===== src/rtl/pc_pkg.sv =====
// -----------------------------------------------------------------------------
// pc_pkg
//   Shared definitions for the fetch-stage program counter.
//   - pc_sel_e    : next-PC source selected for the coming clock edge.
//   - pc_priority : resolves the control strobes into a single pc_sel_e.
//                   The order is stall > ret > call > load > branch > increment.
//                   Any lower-priority strobe that is asserted alongside a
//                   higher one is dropped for that cycle.
// -----------------------------------------------------------------------------
package pc_pkg;

    typedef enum logic [2:0] {
        PC_HOLD   = 3'd0,
        PC_INC    = 3'd1,
        PC_LOAD   = 3'd2,
        PC_BRANCH = 3'd3,
        PC_CALL   = 3'd4,
        PC_RET    = 3'd5
    } pc_sel_e;

    function automatic pc_sel_e pc_priority(
        input logic stall,
        input logic ret,
        input logic call,
        input logic load,
        input logic branch
    );
        pc_sel_e sel;
        if (stall) begin
            sel = PC_HOLD;
        end else if (ret) begin
            sel = PC_RET;
        end else if (call) begin
            sel = PC_CALL;
        end else if (load) begin
            sel = PC_LOAD;
        end else if (branch) begin
            sel = PC_BRANCH;
        end else begin
            sel = PC_INC;
        end
        return sel;
    endfunction

endpackage


===== src/rtl/pc_ret_stack.sv =====
// -----------------------------------------------------------------------------
// pc_ret_stack
//   LIFO of DEPTH entries, each WIDTH bits wide, that holds return addresses
//   for the program counter. It is instantiated only when PC_STACK_EN is
//   defined.
//
//   Ports
//     clk        in  : rising-edge clock
//     reset      in  : synchronous, active-high; empties the stack (the stored
//                      contents are left undefined)
//     push       in  : write push_data on top; ignored while full
//     pop        in  : drop the top entry; ignored while empty; takes priority
//                      over push when both are asserted
//     push_data  in  : value to push
//     top_data   out : current top entry (reads as 0 while empty)
//     count      out : number of valid entries, 0..DEPTH
//     full       out : count == DEPTH
//     empty      out : count == 0
// -----------------------------------------------------------------------------
module pc_ret_stack
    import pc_pkg::*;
#(
    parameter int WIDTH = 8,
    parameter int DEPTH = 4
) (
    input  logic                         clk,
    input  logic                         reset,
    input  logic                         push,
    input  logic                         pop,
    input  logic [WIDTH-1:0]             push_data,
    output logic [WIDTH-1:0]             top_data,
    output logic [$clog2(DEPTH+1)-1:0]   count,
    output logic                         full,
    output logic                         empty
);

    localparam int CW = $clog2(DEPTH + 1);
    localparam int AW = (DEPTH > 1) ? $clog2(DEPTH) : 1;

    logic [WIDTH-1:0] mem_q [DEPTH];
    logic [WIDTH-1:0] mem_d [DEPTH];
    logic [CW-1:0]    count_q;
    logic [CW-1:0]    count_d;
    logic [AW-1:0]    wr_idx;
    logic [AW-1:0]    rd_idx;

    assign full  = (count_q == CW'(DEPTH));
    assign empty = (count_q == '0);

    // The write slot is the current count and the top entry sits one below it.
    // Neither index is used when the stack is full (write) or empty (read).
    assign wr_idx = AW'(count_q);
    assign rd_idx = AW'(count_q - CW'(1));

    assign top_data = empty ? '0 : mem_q[rd_idx];
    assign count    = count_q;

    always_comb begin
        mem_d   = mem_q;
        count_d = count_q;
        if (pop && !empty) begin
            count_d = count_q - CW'(1);
        end else if (push && !full) begin
            mem_d[wr_idx] = push_data;
            count_d       = count_q + CW'(1);
        end
    end

    always_ff @(posedge clk) begin
        if (reset) begin
            count_q <= '0;
        end else begin
            count_q <= count_d;
        end
        // Storage has no reset; entries above count are never observed.
        mem_q <= mem_d;
    end

endmodule


===== src/rtl/pc_sequencer.sv =====
// -----------------------------------------------------------------------------
// pc_sequencer
//   Program counter for the fetch stage. It supports sequential increment,
//   absolute jump, signed relative branch, stall, and an optional hardware
//   call/return stack. pc_out is registered and updates once per rising edge.
//
//   Build option
//     PC_STACK_EN defined   : call pushes PC+1 and jumps; ret pops into PC.
//                             sp, ovf and unf are live.
//     PC_STACK_EN undefined : no stack. call acts as load and ret acts as
//                             increment. sp, ovf and unf are tied to 0.
//
//   Ports
//     clk     in  : rising-edge clock
//     reset   in  : synchronous, active-high; pc_out <= RESET_VEC, stack
//                   emptied, ovf and unf cleared
//     stall   in  : hold PC, stack and flags
//     load    in  : jump to target
//     target  in  : jump/call destination
//     branch  in  : pc_out <= pc_out + offset (offset is relative to the
//                   current PC, not PC+1)
//     offset  in  : signed two's-complement displacement
//     call    in  : push pc_out+1, jump to target
//     ret     in  : pop the return address into pc_out
//     pc_out  out : current PC
//     sp      out : number of valid stack entries
//     ovf     out : sticky flag, set by a call while the stack is full
//     unf     out : sticky flag, set by a ret while the stack is empty
//
//   There is no handshake. Each strobe is a single-cycle level qualifier that
//   is sampled on every rising edge, and its effect shows on pc_out, sp, ovf
//   and unf right after that same edge. Simultaneous strobes are resolved by
//   pc_pkg::pc_priority.
// -----------------------------------------------------------------------------
module pc_sequencer
    import pc_pkg::*;
#(
    parameter int               WIDTH       = 8,
    parameter int               STACK_DEPTH = 4,
    parameter logic [WIDTH-1:0] RESET_VEC   = '0
) (
    input  logic                               clk,
    input  logic                               reset,
    input  logic                               stall,
    input  logic                               load,
    input  logic [WIDTH-1:0]                   target,
    input  logic                               branch,
    input  logic [WIDTH-1:0]                   offset,
    input  logic                               call,
    input  logic                               ret,
    output logic [WIDTH-1:0]                   pc_out,
    output logic [$clog2(STACK_DEPTH+1)-1:0]   sp,
    output logic                               ovf,
    output logic                               unf
);

    localparam int SPW = $clog2(STACK_DEPTH + 1);

    pc_sel_e          sel;
    logic [WIDTH-1:0] pc_q;
    logic [WIDTH-1:0] pc_d;
    logic [WIDTH-1:0] pc_inc;
    logic [WIDTH-1:0] pc_br;

    assign sel = pc_priority(stall, ret, call, load, branch);

    // Both adds wrap modulo 2^WIDTH. Because offset is two's complement,
    // the same adder handles forward and backward branches.
    assign pc_inc = pc_q + WIDTH'(1);
    assign pc_br  = pc_q + offset;

`ifdef PC_STACK_EN
    logic             ovf_q;
    logic             ovf_d;
    logic             unf_q;
    logic             unf_d;
    logic             stk_push;
    logic             stk_pop;
    logic             stk_full;
    logic             stk_empty;
    logic [WIDTH-1:0] stk_top;
    logic [SPW-1:0]   stk_count;

    // Overflowing calls and underflowing rets leave the stack alone.
    assign stk_push = (sel == PC_CALL) && !stk_full;
    assign stk_pop  = (sel == PC_RET)  && !stk_empty;

    pc_ret_stack #(
        .WIDTH (WIDTH),
        .DEPTH (STACK_DEPTH)
    ) u_ret_stack (
        .clk       (clk),
        .reset     (reset),
        .push      (stk_push),
        .pop       (stk_pop),
        .push_data (pc_inc),
        .top_data  (stk_top),
        .count     (stk_count),
        .full      (stk_full),
        .empty     (stk_empty)
    );

    always_comb begin
        pc_d  = pc_q;
        ovf_d = ovf_q;
        unf_d = unf_q;
        case (sel)
            PC_HOLD:   pc_d = pc_q;
            PC_INC:    pc_d = pc_inc;
            PC_LOAD:   pc_d = target;
            PC_BRANCH: pc_d = pc_br;
            PC_CALL: begin
                // The jump is taken even when the return address is lost.
                pc_d = target;
                if (stk_full) begin
                    ovf_d = 1'b1;
                end
            end
            PC_RET: begin
                if (stk_empty) begin
                    // With nothing to return to, this cycle becomes a plain increment.
                    unf_d = 1'b1;
                    pc_d  = pc_inc;
                end else begin
                    pc_d = stk_top;
                end
            end
            default:   pc_d = pc_q;
        endcase
    end

    always_ff @(posedge clk) begin
        if (reset) begin
            pc_q  <= RESET_VEC;
            ovf_q <= 1'b0;
            unf_q <= 1'b0;
        end else begin
            pc_q  <= pc_d;
            ovf_q <= ovf_d;
            unf_q <= unf_d;
        end
    end

    assign sp  = stk_count;
    assign ovf = ovf_q;
    assign unf = unf_q;
`else
    always_comb begin
        pc_d = pc_q;
        case (sel)
            PC_HOLD:   pc_d = pc_q;
            PC_INC:    pc_d = pc_inc;
            PC_LOAD:   pc_d = target;
            PC_BRANCH: pc_d = pc_br;
            PC_CALL:   pc_d = target;
            PC_RET:    pc_d = pc_inc;
            default:   pc_d = pc_q;
        endcase
    end

    always_ff @(posedge clk) begin
        if (reset) begin
            pc_q <= RESET_VEC;
        end else begin
            pc_q <= pc_d;
        end
    end

    assign sp  = SPW'(0);
    assign ovf = 1'b0;
    assign unf = 1'b0;
`endif

    assign pc_out = pc_q;

endmodule

===== config.mk =====
export PLATFORM = ihp-sg13g2
export DESIGN_NAME = pc_sequencer
export DESIGN_NICKNAME = d
export VERILOG_FILES = /design/src/rtl/pc_pkg.sv /design/src/rtl/pc_ret_stack.sv /design/src/rtl/pc_sequencer.sv
export SDC_FILE = /design/constraint.sdc
export NUM_CORES = 1
export LEC_CHECK = 0
export BUFFER_PORTS_ARGS = -buffer_cell sg13g2_buf_2
export CAP_MARGIN = 10
export CORE_MARGIN = 20
export CORE_UTILIZATION = 44
export CTS_BUF_LIST = sg13g2_buf_4
export CTS_CLUSTER_SIZE = 5
export DETAILED_ROUTE_END_ITERATION = 10
export PLACE_DENSITY = 0.77
export SLEW_MARGIN = 15
export SYNTH_ARGS = -nofsm -noshare
export SYNTH_HDL_FRONTEND = slang
export SYNTH_SLANG_ARGS = --single-unit

===== constraint.sdc =====
create_clock -name clk -period 3.4 [get_ports clk]
set_clock_uncertainty 0.15 [all_clocks]
set_input_delay 0 -clock clk [delete_from_list [all_inputs] [get_ports clk]]
set_output_delay 0 -clock clk [all_outputs]
set_load 0.01 [all_outputs]

---- Word-level counts from Yosys, hierarchy flattened ----
Index checks and enable logic that the tools add are counted.
cells by class
  add/subtract/negate cells ............... 2
  multiply operators ...................... 0
  divide/modulo/power cells ............... 0
  magnitude comparators ................... 0
  equal/unequal tests ..................... 5
  shifts and indexed selects .............. 0
  multiplexer cells ....................... 6
  bitwise logic cells ..................... 0
  reduce and logical (&&, ||, !) cells .... 3
operators with widths
  operator             count
  $pmux 8 s3           1
  $mux 3               3
  $add 8x1->8 const B  1
  $add 8x8->8          1
  $eq 3x2->1 const B   2
  $eq 3x3->1 const B   2
  $mux 2               2
  $reduce_or 2->1      2
  $eq 3x1->1 const B   1
  $reduce_bool 3->1    1
storage, ports and cells
  register bits after elaboration ......... 8
  bits in latches ......................... 0
  RAM bits ................................ 0
  bits in read-only memories .............. 0
  output and inout bits ................... 13
  word-level logic and storage cells ...... 17
  memories ................................ 0

---- Logic depth before layout (Yosys ltp) ----
Gate-level depths: netlist of run 1.
  depth in word-level cells ............... 8
  gate-level depth with buffers ........... 12
  mapped depth without buffers ............ 10

---- Worst setup path after synthesis of run 1 ----
No wires, ideal clock.
  path type ............................... register to register
  start point ............................. register pc_q[0] (netlist: pc_out[0])
  end point ............................... register pc_q[6] (netlist: pc_out[6])
  setup time .............................. 0.126 ns
  arrival time ............................ 1.388 ns
  setup slack ............................. 1.736 ns
  stages on the path, launching flop included .. 13
  buffers on the path ..................... 2
  period minus slack after synthesis ...... 1.664 ns
  cell sequence ........................... dfrbpq_1 buf_2 a21oi_1 nor2_1 nor3_1 a22oi_1 nand3_1 buf_8 nand2_1 a21oi_1 nor4_1 mux2_1 a21oi_1
on the way
  cells in the longest elaborated chain, start to end .. 2
  elaborated cells on any way between the ends .. 3
  those cells by class .................... add/sub: 2; mux: 1
ends and longest elaborated chain
  what                                        RTL line                                text
  from (decl)                                 pc_sequencer.sv:60                      logic [WIDTH-1:0] pc_q;
  from (signal assigned)                      pc_sequencer.sv:165                     pc_q <= pc_d;
  $add 8x8->8 or $add 8x1->8 (tied branches)  pc_sequencer.sv:70, pc_sequencer.sv:69
  $pmux 8 s3 (*)                              pc_sequencer.sv:150                     case (sel)
Mark *: on every way between the ends. The rest lies on a longest branch, timed or not.
A chain may end at the register's enable or synchronous reset.

---- Worst setup path after layout of run 1 ----
Ends and elaborated chain as after synthesis.

==> results of run 1 <==
-- synthesized netlist by cell type, types with 4 or more instances --
| cell type | count | area [µm²] |
|---|---|---|
| nor3_1 | 9 | 81.6 |
| inv_1 | 8 | 43.5 |
| nand2_1 | 17 | 123 |
| or3_1 | 4 | 50.8 |
| buf_1 | 13 | 94.3 |
| nor2_1 | 12 | 87.1 |
| o21ai_1 | 21 | 191 |
| a21oi_1 | 24 | 218 |
| a22oi_1 | 8 | 86.8 |
| dfrbpq_1 | 8 | 392 |
| nand3_1 | 15 | 136 |
| nand2b_1 | 5 | 45.4 |
-- power breakdown --
| part | internal, µW | switching (µW) | total (µW) |
|---|---|---|---|
| clock network | 32.3 | 22.4 | 54.7 |
| registers | 133 | 4.29 | 138 |
| logic | 28.9 | 33.5 | 62.5 |
| total | 194 | 60.2 | 255 |
-- metrics by stage --
stage                     power [µW]  worst slack, ps  area (µm²)  hold WS (ps)  cells
after floorplan                  171             1740        2010          4.51    186
after global placement           192             1580        2240          3.00    213
after detailed placement         194             1530        2240          10.7    213
after CTS                        255             1210        2430          28.6    225
after global routing             267             1040        2430          60.0    225
final                            255             1160        2430          32.5    225
-- cell families after synthesis --
kind of cell | Yosys count | share of synthesized area [%]
compound gates | 58 | 29.1
xor+xnor | 2 | 1.50
buf+inv | 24 | 9.29
flops | 8 | 20.3
mux | 2 | 1.88
other cells | 2 | 0.751
simple gates | 79 | 37.2
-- worst paths after layout --
kind | startpoint | to | slack [ps] | cells after the start
worst max register to register | pc_out[0] | pc_out[6] | 1160 | 11
worst min register to register | pc_out[7] | pc_out[7] | 170 | 2
worst max-delay path | pc_out[0] | pc_out[6] | 1160 | 11
worst min-delay path | stall | pc_out[5] | 30 | 4
-- layout make-up --
class                   instances  share of cell area, %
repair buffers                 52                   21.1
flip-flops and latches          8                   16.1
inverters                       8                   1.79
clock buffers                   3                   1.79
multi-input cells             141                   55.4
tie cells                      13                   3.87
-- metal layers --
metal	track usage [%]	up-vias	routed length, µm
Metal4	0.0879	0	215
Metal1	-	715	-
Metal5	0	-	0
Metal3	8.56	52	1970
Metal2	17.2	612	2590
-- worst register-to-register path, stage delays in order (launching register included) --
cell and delay (ps):
dfrbpq_1 240, a21oi_1 100, nor2_1 160, nor3_1 70, a22oi_1 110, nand3_1 260, nand2_1 140, a21oi_1 60
nor4_1 200, mux2_1 210, a21oi_1 60, dlygate4sd3_1 370
-- layout by cell type (no fill, tap or decap), types with 2 or more instances in the layout --
cell / instances
a21o_1: 3
a21oi_1: 24
a22oi_1: 8
and2_1: 3
and4_1: 2
buf_1: 13
buf_2: 30
buf_4: 3
dfrbpq_1: 8
dlygate4sd3_1: 9
inv_1: 8
mux2_1: 2
nand2_1: 17
nand2b_1: 5
nand3_1: 15
nand4_1: 2
nor2_1: 12
nor2b_1: 3
nor3_1: 9
nor4_1: 3
o21ai_1: 21
or3_1: 4
tiehi: 8
tielo: 5
-- what timing repair did --
item | in CTS | in global routing
endpoints found under the hold margin | 8 | 0
gates resized for setup | 0 | 0
hold buffers | 9 | 0
setup endpoints to repair | 0 | 0
==> impl_metrics.yaml, run 1 <==
floorplan:
  die_w_um: 106
  initial_core_util_pct: 48.6
  ios: 36
  row_count: 16
  taps: 0
  core_um2: 3980
  dieArea_um2: 11300
  fp.dieH_um: 106
route:
  vias_per_cell: 6.13
  first_pass_iters: 4
  drc_errors: 0
  num_vias: 1379
  drt-wirelength-per-cell_um: 21.2
  drt_iter0_markers: 91
  ant_nets: 0
  finalWirelength_um: 4780
layout:
  final_nets: 250
  regMostFlops: "pc_out"
  multi_input_area_um2: 1350
  seqCellArea_um2: 392
  final_util_pct: 61.2
  fillers: 229
  area_growth_pct: 25.9
  largest_reg_flops: 8
  reg_top3: "pc_out x8"
  diodes: 0
  final_layout_size_suffix_gt1_share_pct: 15.6
grt:
  antenna_found_initial: 0
  grt_pass1_vias: 1377
  grt_pass1_wl_um: 7860
  track_usage_pct: 6.17
  grt_overflow: 0
  grt_max_degree: 9
synth:
  netlist_instances: 175
  seq_area_frac_synth_pct: 20.3
  synthDistinctLibCells: 31
  ys_seq_elements: 8
  syn_area_um2: 1930
  yosysWarnings: 1
  synth.avg_cell_area_um2: 11.1
  synthFlopType: "dfrbpq_1"
clock_tree:
  cts.htree.levels: 1
  clkTransAtPathRegs_ps: 40
  cts_buffer_depth: 2
  cts-root-buf: "buf_4"
  clk_latency_ps: 160
  cts_sinks: 8
  cts_tree: "done"
  cts_made_buffers: 3
  post-cts-setup-buffers: 0
critical_path:
  timing.critical_path.mode_cell: "a21oi_1"
  critPathMaxFanout: 7
  path_class: "register to register"
  cp_slowest_stage_delay_ps: 370
  cp_slowest_cell: "dlygate4sd3_1"
  cp.arrival_ps: 2140
  critical_path_buf_inv_count: 1
  path_delay_family: "simple AND/OR/NAND/NOR gates"
  required_ps: 3300
  start_kind: "register"
  end_kind: "register"
  worstPathCellList: "a21oi_1 -> nor2_1 -> nor3_1 -> a22oi_1 -> nand3_1 -> nand2_1 -> a21oi_1 -> nor4_1 -> mux2_1 -> a21oi_1 -> dlygate4sd3_1"
place:
  port-buffer-count: 30
  routabilityCongestion: 0.515
  dpl.hpwl_um: 3790
sta:
  rsz0062_at_grt: "no"
  finalCritPeriodShare_pct: 65.9
  final.setup.tns_ps: 0
  finalMaxSlewViolations: 0
  worst_slew_pin_slew_ps: 291
  fanout_violations: 0
  fin_crit_ps: 2240
  hold_violations: 0
  fmax_ghz: 0.446
  setup_violations: 0
  slew_headroom_pct: 88.4
power_and_ir_drop:
  ir_drop_uv: 1600
  p_leak_uw: 0.107
  power_density_nw_per_um2: 105
run:
  drv_cap: 0
status:
  status: "finished clean"
hold_path:
  hp-class: "input pin to register"
Note: power is estimated with default switching activity, not from simulation.
==> inputs of run 2 (changes only) <==
ABC_AREA = 1   (was unset)
CORE_AREA = 20 20 83 86   (was unset)
CORE_MARGIN = unset   (was 20)
CORE_UTILIZATION = unset   (was 44)
DIE_AREA = 0 0 103 106   (was unset)
PLACE_DENSITY = 0.68   (was 0.77)
clock period = 2.25 ns   (was 3.4 ns; I/O delays follow)
==> run 2 against run 1 <==
  * Utilization down 12 points
  * Non-clock buffer count down 9
  * Clock power up 51%
  * First-iteration DRC count down 54%
==> impl_metrics.yaml, run 2 <==
status:
  status: "finished clean"
sta:
  fmax_ghz: 0.633
  setup_violations: 0
  final.setup.tns_ps: 0
  hold_violations: 0
  slew_headroom_pct: 92.5
  rsz0062_at_grt: "no"
  fanout_violations: 0
  fin_crit_ps: 1580
  finalCritPeriodShare_pct: 70.2
  finalMaxSlewViolations: 0
  worst_slew_pin_slew_ps: 188
critical_path:
  start_kind: "input pin"
  reg2reg_depth: 14
  path_delay_family: "simple AND/OR/NAND/NOR gates"
  end_kind: "register"
  worstPathCellList: "buf_2 -> nor2_2 -> inv_1 -> nor2_2 -> buf_1 -> nand3_1 -> nor2b_2 -> nand2_2 -> nand2_2 -> nand2_2 -> nand2_2 -> nand2_2 -> nand2_2 -> nand2_2 -> nand2_2 -> nand2_2 -> nand2_2 -> nand2_1 -> nand3_1 -> a21oi_1"
  required_ps: 2140
  critical_path_buf_inv_count: 3
  cp.arrival_ps: 1470
  rr_endpoint: "pc_out[7]"
  cp_slowest_stage_delay_ps: 180
  critPathMaxFanout: 8
  timing.critical_path.mode_cell: "nand2_2"
  cp_slowest_cell: "buf_1"
  r2r-start: "pc_out[0]"
  rrSetupSlack_ps: 770
  path_class: "input pin to register"
clock_tree:
  cts-root-buf: "buf_4"
  cts_buffer_depth: 2
  cts_resized: 0
  clk_latency_ps: 160
  cts_sinks: 8
  cts.htree.levels: 1
  cts_tree: "done"
  clkTransAtPathRegs_ps: 40
  cts_made_buffers: 3
floorplan:
  taps: 0
  core_um2: 3770
  initial_core_util_pct: 35.8
  ios: 36
  die_w_um: 103
  fp.dieH_um: 106
  dieArea_um2: 10900
  row_count: 16
layout:
  mostFrequentLayoutCells: "30 x buf_2, 17 x a21oi_1, 11 x nand2_2"
  area_growth_pct: 36.1
  diodes: 0
  regMostFlops: "pc_out"
  final_common_cell: "buf_2"
  final_util_pct: 48.8
  final_nets: 182
  largest_reg_flops: 8
  reg_top3: "pc_out x8"
  final_cells: 157
  final_layout_size_suffix_gt1_share_pct: 33.8
grt:
  grt_pass1_wl_um: 5540
  track_usage_pct: 4.73
  grt_overflow: 0
  grt_max_degree: 9
  grt_pass1_vias: 874
  antenna_found_initial: 0
synth:
  synth_commonest_cells: "17 x a21oi_1, 11 x nand2_2, 9 x inv_1"
  ys_seq_elements: 8
  synth_most_common_cell: "a21oi_1"
  yosys.area.top_type: "dfrbpq_1"
  synth.avg_cell_area_um2: 12.6
  netlist_instances: 107
  synthDistinctLibCells: 24
  synthFlopType: "dfrbpq_1"
  synth.top_cell.area_share_pct: 29.0
  syn_area_um2: 1350
  synth.area.top_cells: "dfrbpq_1 29%, a21oi_1 11%, nand2_2 8.9%"
  yosysWarnings: 1
  seq_area_frac_synth_pct: 29.0
power_and_ir_drop:
  ir_drop_uv: 1550
  p_leak_uw: 0.132
  power_density_nw_per_um2: 200
hold_path:
  hp-class: "input pin to register"
  hp-start: "offset[0]"
  whs_path_depth: 5
  holdPathEnd: "pc_out[0]"
route:
  drc_errors: 0
  num_vias: 817
  drt-wirelength-per-cell_um: 21.3
  finalWirelength_um: 3340
  first_pass_iters: 4
  drt_iter0_markers: 42
  vias_per_cell: 5.20
  ant_nets: 0
place:
  port-buffer-count: 30
  routabilityCongestion: 0.496
  dp.cells: 145
  dpl.hpwl_um: 2760
run:
  drv_cap: 0
[run 2: cell count changes in the layout (fill, tap and decap cells not counted), sizes merged, moves of 3 or more]
cell / delta
or3: -4
a21oi: -7
nor3: -6
and2: -3
xnor2: +3
nand2b: -5
buf: -9
o21ai: -13
a22oi: -7
nor4: -4
nor2b: +4
nor2: -7
nand3: -7
[run 2: final cells by class]
cell class	count	area, µm²
fill	237	1930
multi-input combinational	80	806
timing repair buffer	43	448
sequential	8	392
tie	13	94.3
inverter	10	56.2
clock buffer	3	43.5
[run 2: power breakdown]
part | switching (µW) | internal [µW]
Clock | 33.8 | 48.8
Combinational | 38.2 | 38.1
Sequential | 5.08 | 203
Total | 77.1 | 290
[run 2: cell families after synthesis]
logic type | count (synthesis) | synth area share, %
other | 2 | 1.07
and+or+nand+nor | 43 | 30.7
DFF | 8 | 29.0
AOI/OAI and AO/OA | 31 | 22.4
xor gates and xnor gates | 6 | 6.44
buffers and inverters | 17 | 10.3
[run 2: worst max-delay path by stage]
stage,from,end,slack (ps),depth (start not counted)
global route,load,pc_out[7],490,20
finish,load,pc_out[7],670,20
global placement,load,pc_out[7],570,20
floorplan,stall,pc_out[6],890,17
CTS,load,pc_out[7],680,20
detailed placement,load,pc_out[7],510,20
[run 2: metal layers]
metal	GRT usage, %	wire (µm)	vias to the layer above
Metal5	0	0	-
Metal4	0	63	0
Metal3	6.55	1350	16
Metal2	13.4	1930	358
Metal1	-	-	443
[run 2: through the flow]
stage / hold slack [ps] / total power, µW / setup slack, ps / instance area (µm²)
5_1_grt: 67.6 / 388 / 490 / 1840
3_3_place_gp: 29.2 / 274 / 571 / 1650
4_1_cts: 24.6 / 369 / 682 / 1840
2_1_floorplan: -97.3 / 250 / 886 / 1430
6_report: 31.3 / 367 / 670 / 1840
3_5_place_dp: 30.0 / 276 / 511 / 1650
[run 2: worst reg2reg max path: stages, from the launching register on]
cell      delay (ps)
dfrbpq_1         200
nand2_1          120
o21ai_1          190
nand2_2           80
nand2_2           50
nand2_2           50
nand2_2           40
nand2_2           50
nand2_2           50
nand2_2           50
nand2_2           40
nand2_2           60
nand3_1           50
nand3_1          100
a21oi_1           80
[run 2: what timing repair did]
action | 4_1_cts | 5_1_grt
setup buffers | 0 | 0
hold buffers | 9 | 0
endpoints found under the hold margin | 8 | 0
==> inputs of run 3 (changes only) <==
clock period = 1.46 ns   (was 2.25 ns; I/O delays follow)
==> run 3 against run 2 <==
  * Hold slack worse by 18 ps
  * Register-to-register slack got worse by 690 ps
  * Wire length increased by 9.7%
  * Non-clock buffer count is 18 higher
  * Critical endpoint unchanged
  * Largest cell class unchanged
  * Largest power group unchanged
==> impl_metrics.yaml, run 3 (synthesis results as in run 2) <==
hold_path:
  whs_path_depth: 4
  hp-class: "input pin to register"
  holdPathEnd: "pc_out[6]"
  hp-start: "stall"
route:
  route.metal3.wl_um: 1390
  ant_nets: 0
  wl_metal4_um: 53
  vias_per_cell: 4.94
  drt_iter0_markers: 28
  num_vias: 865
  first_pass_iters: 4
  drc_errors: 0
  wl_metal2_um: 2220
  finalWirelength_um: 3670
  drt-wirelength-per-cell_um: 21.0
layout:
  area_growth_pct: 47.8
  diodes: 0
  reg_top3: "pc_out x8"
  final_nets: 200
  stdcell_area_um2: 2000
  final_cells: 175
  mostFrequentLayoutCells: "31 x buf_2, 20 x buf_1, 17 x a21oi_1"
  final_layout_size_suffix_gt1_share_pct: 34.3
  final_util_pct: 52.9
  regMostFlops: "pc_out"
  largest_reg_flops: 8
  final_common_cell: "buf_2"
power_and_ir_drop:
  swShare_pct: 22.5
  seq_power_share_pct: 54.7
  p_int_uw: 457
  ir_drop_uv: 2850
  comb_power_share_pct: 22.1
  switching_power_uw: 133
  power_density_nw_per_um2: 295
  pwr-share-clk_pct: 23.2
  p_leak_uw: 0.123
place:
  place_area_um2: 1720
  port-buffer-count: 30
  routabilityCongestion: 0.496
  dpl.hpwl_um: 2900
  dp.cells: 155
critical_path:
  critPathMaxFanout: 4
  rrSetupSlack_ps: 80
  r2r-start: "pc_out[2]"
  cp_slowest_cell: "dfrbpq_2"
  rr_endpoint: "pc_out[7]"
  timing.critical_path.mode_cell: "nand2_2"
  cp_slowest_stage_delay_ps: 200
  start_kind: "register"
  path_class: "register to register"
  worstPathCellList: "nand3_1 -> nor2b_2 -> nand2_2 -> nand2_2 -> nand2_2 -> nand2_2 -> nand2_2 -> nand2_2 -> nand2_2 -> nand2_2 -> nand2_2 -> nand2_2 -> nand2_2 -> nand3_1 -> a21oi_1"
  required_ps: 1360
  cp.arrival_ps: 1270
  end_kind: "register"
  reg2reg_depth: 15
status:
  status: "finished clean"
clock_tree:
  cts.htree.levels: 1
  cts_sinks: 8
  cts_tree: "done"
  cts-root-buf: "buf_4"
  clkTransAtPathRegs_ps: 40
  clk_latency_ps: 170
  cts_buffer_depth: 2
  cts_made_buffers: 3
floorplan:
  taps: 0
  core_um2: 3770
  dieArea_um2: 10900
  row_count: 16
  fp.dieH_um: 106
  initial_core_util_pct: 35.8
  die_w_um: 103
  ios: 36
sta:
  fanout_violations: 0
  finalMaxSlewViolations: 0
  rsz0062_at_grt: "yes"
  setup_violations: 0
  worst_slew_pin_slew_ps: 152
  fin_crit_ps: 1380
  fmax_ghz: 0.727
  finalCritPeriodShare_pct: 94.2
  slew_headroom_pct: 93.9
  hold_violations: 0
grt:
  antenna_found_initial: 0
  grt_pass1_vias: 885
  track_usage_pct: 4.72
  grt_max_degree: 8
  grt_pass1_wl_um: 5510
  grt_overflow: 0
run:
  drv_cap: 0
## run 3: changes by cell type in the layout (fill, tap and decap cells not counted), moves of 2 or more
cell and delta:
dfrbpq_1 -3, buf_1 +16, dfrbpq_2 +3, nand2_1 -2, nand2_2 +2
## run 3: what timing repair did
item,in CTS,in global routing
hold buffers,10,0
endpoints found under the hold margin,8,0
setup buffers,0,7
endpoints found under the setup margin,0,2
resized for setup,0,7
## run 3: per-layer routing
layer	GRT usage, %	vias up	share of wire [%]
Metal3	6.19	14	38
Metal5	0	-	0
Metal2	13.9	372	61
Metal1	-	479	-
Metal4	0	0	1.4
## run 3: power groups by stage
stage | logic, µW | clock network, µW | registers, µW
after floorplan | 58.8 | 0 | 326
after global placement | 102 | 0 | 324
after detailed placement | 106 | 0 | 324
after CTS | 123 | 138 | 321
after global routing | 144 | 147 | 324
final | 130 | 137 | 323
## run 3: how the worst max path moves through the flow
stage               from         to  slack, ps  depth (start not counted)
3_5_place_dp       stall  pc_out[7]        -70                         15
6_report       pc_out[2]  pc_out[7]         80                         15
2_1_floorplan      stall  pc_out[6]        100                         17
4_1_cts        pc_out[2]  pc_out[7]         40                         15
5_1_grt            stall  pc_out[7]        -60                         18
3_3_place_gp       stall  pc_out[7]          2                         15
## run 3: layout make-up
cell class,instances,area (µm²)
inverters,10,56.2
multi-input cells,80,816
repair buffers,61,590
fillers,229,1780
clock buffers,3,43.5
flip-flops and latches,8,397
tie cells,13,94.3
## run 3: worst max-delay path: cells and delay by family (launching register included)
kind	cells	cell delay [ps]
flops	1	200
compound gates	1	90
simple gates	14	810
## run 3: metrics by stage
stage	TNS, ps	power, µW	setup slack [ps]	hold slack, ps
after floorplan	0	385	96.2	-97.3
after CTS	0	582	40.5	3.39
final	0	590	84.5	12.9
after global routing	-75.5	615	-63.8	19.1
after detailed placement	-114	430	-65.3	25.9
after global placement	0	426	1.61	28.2
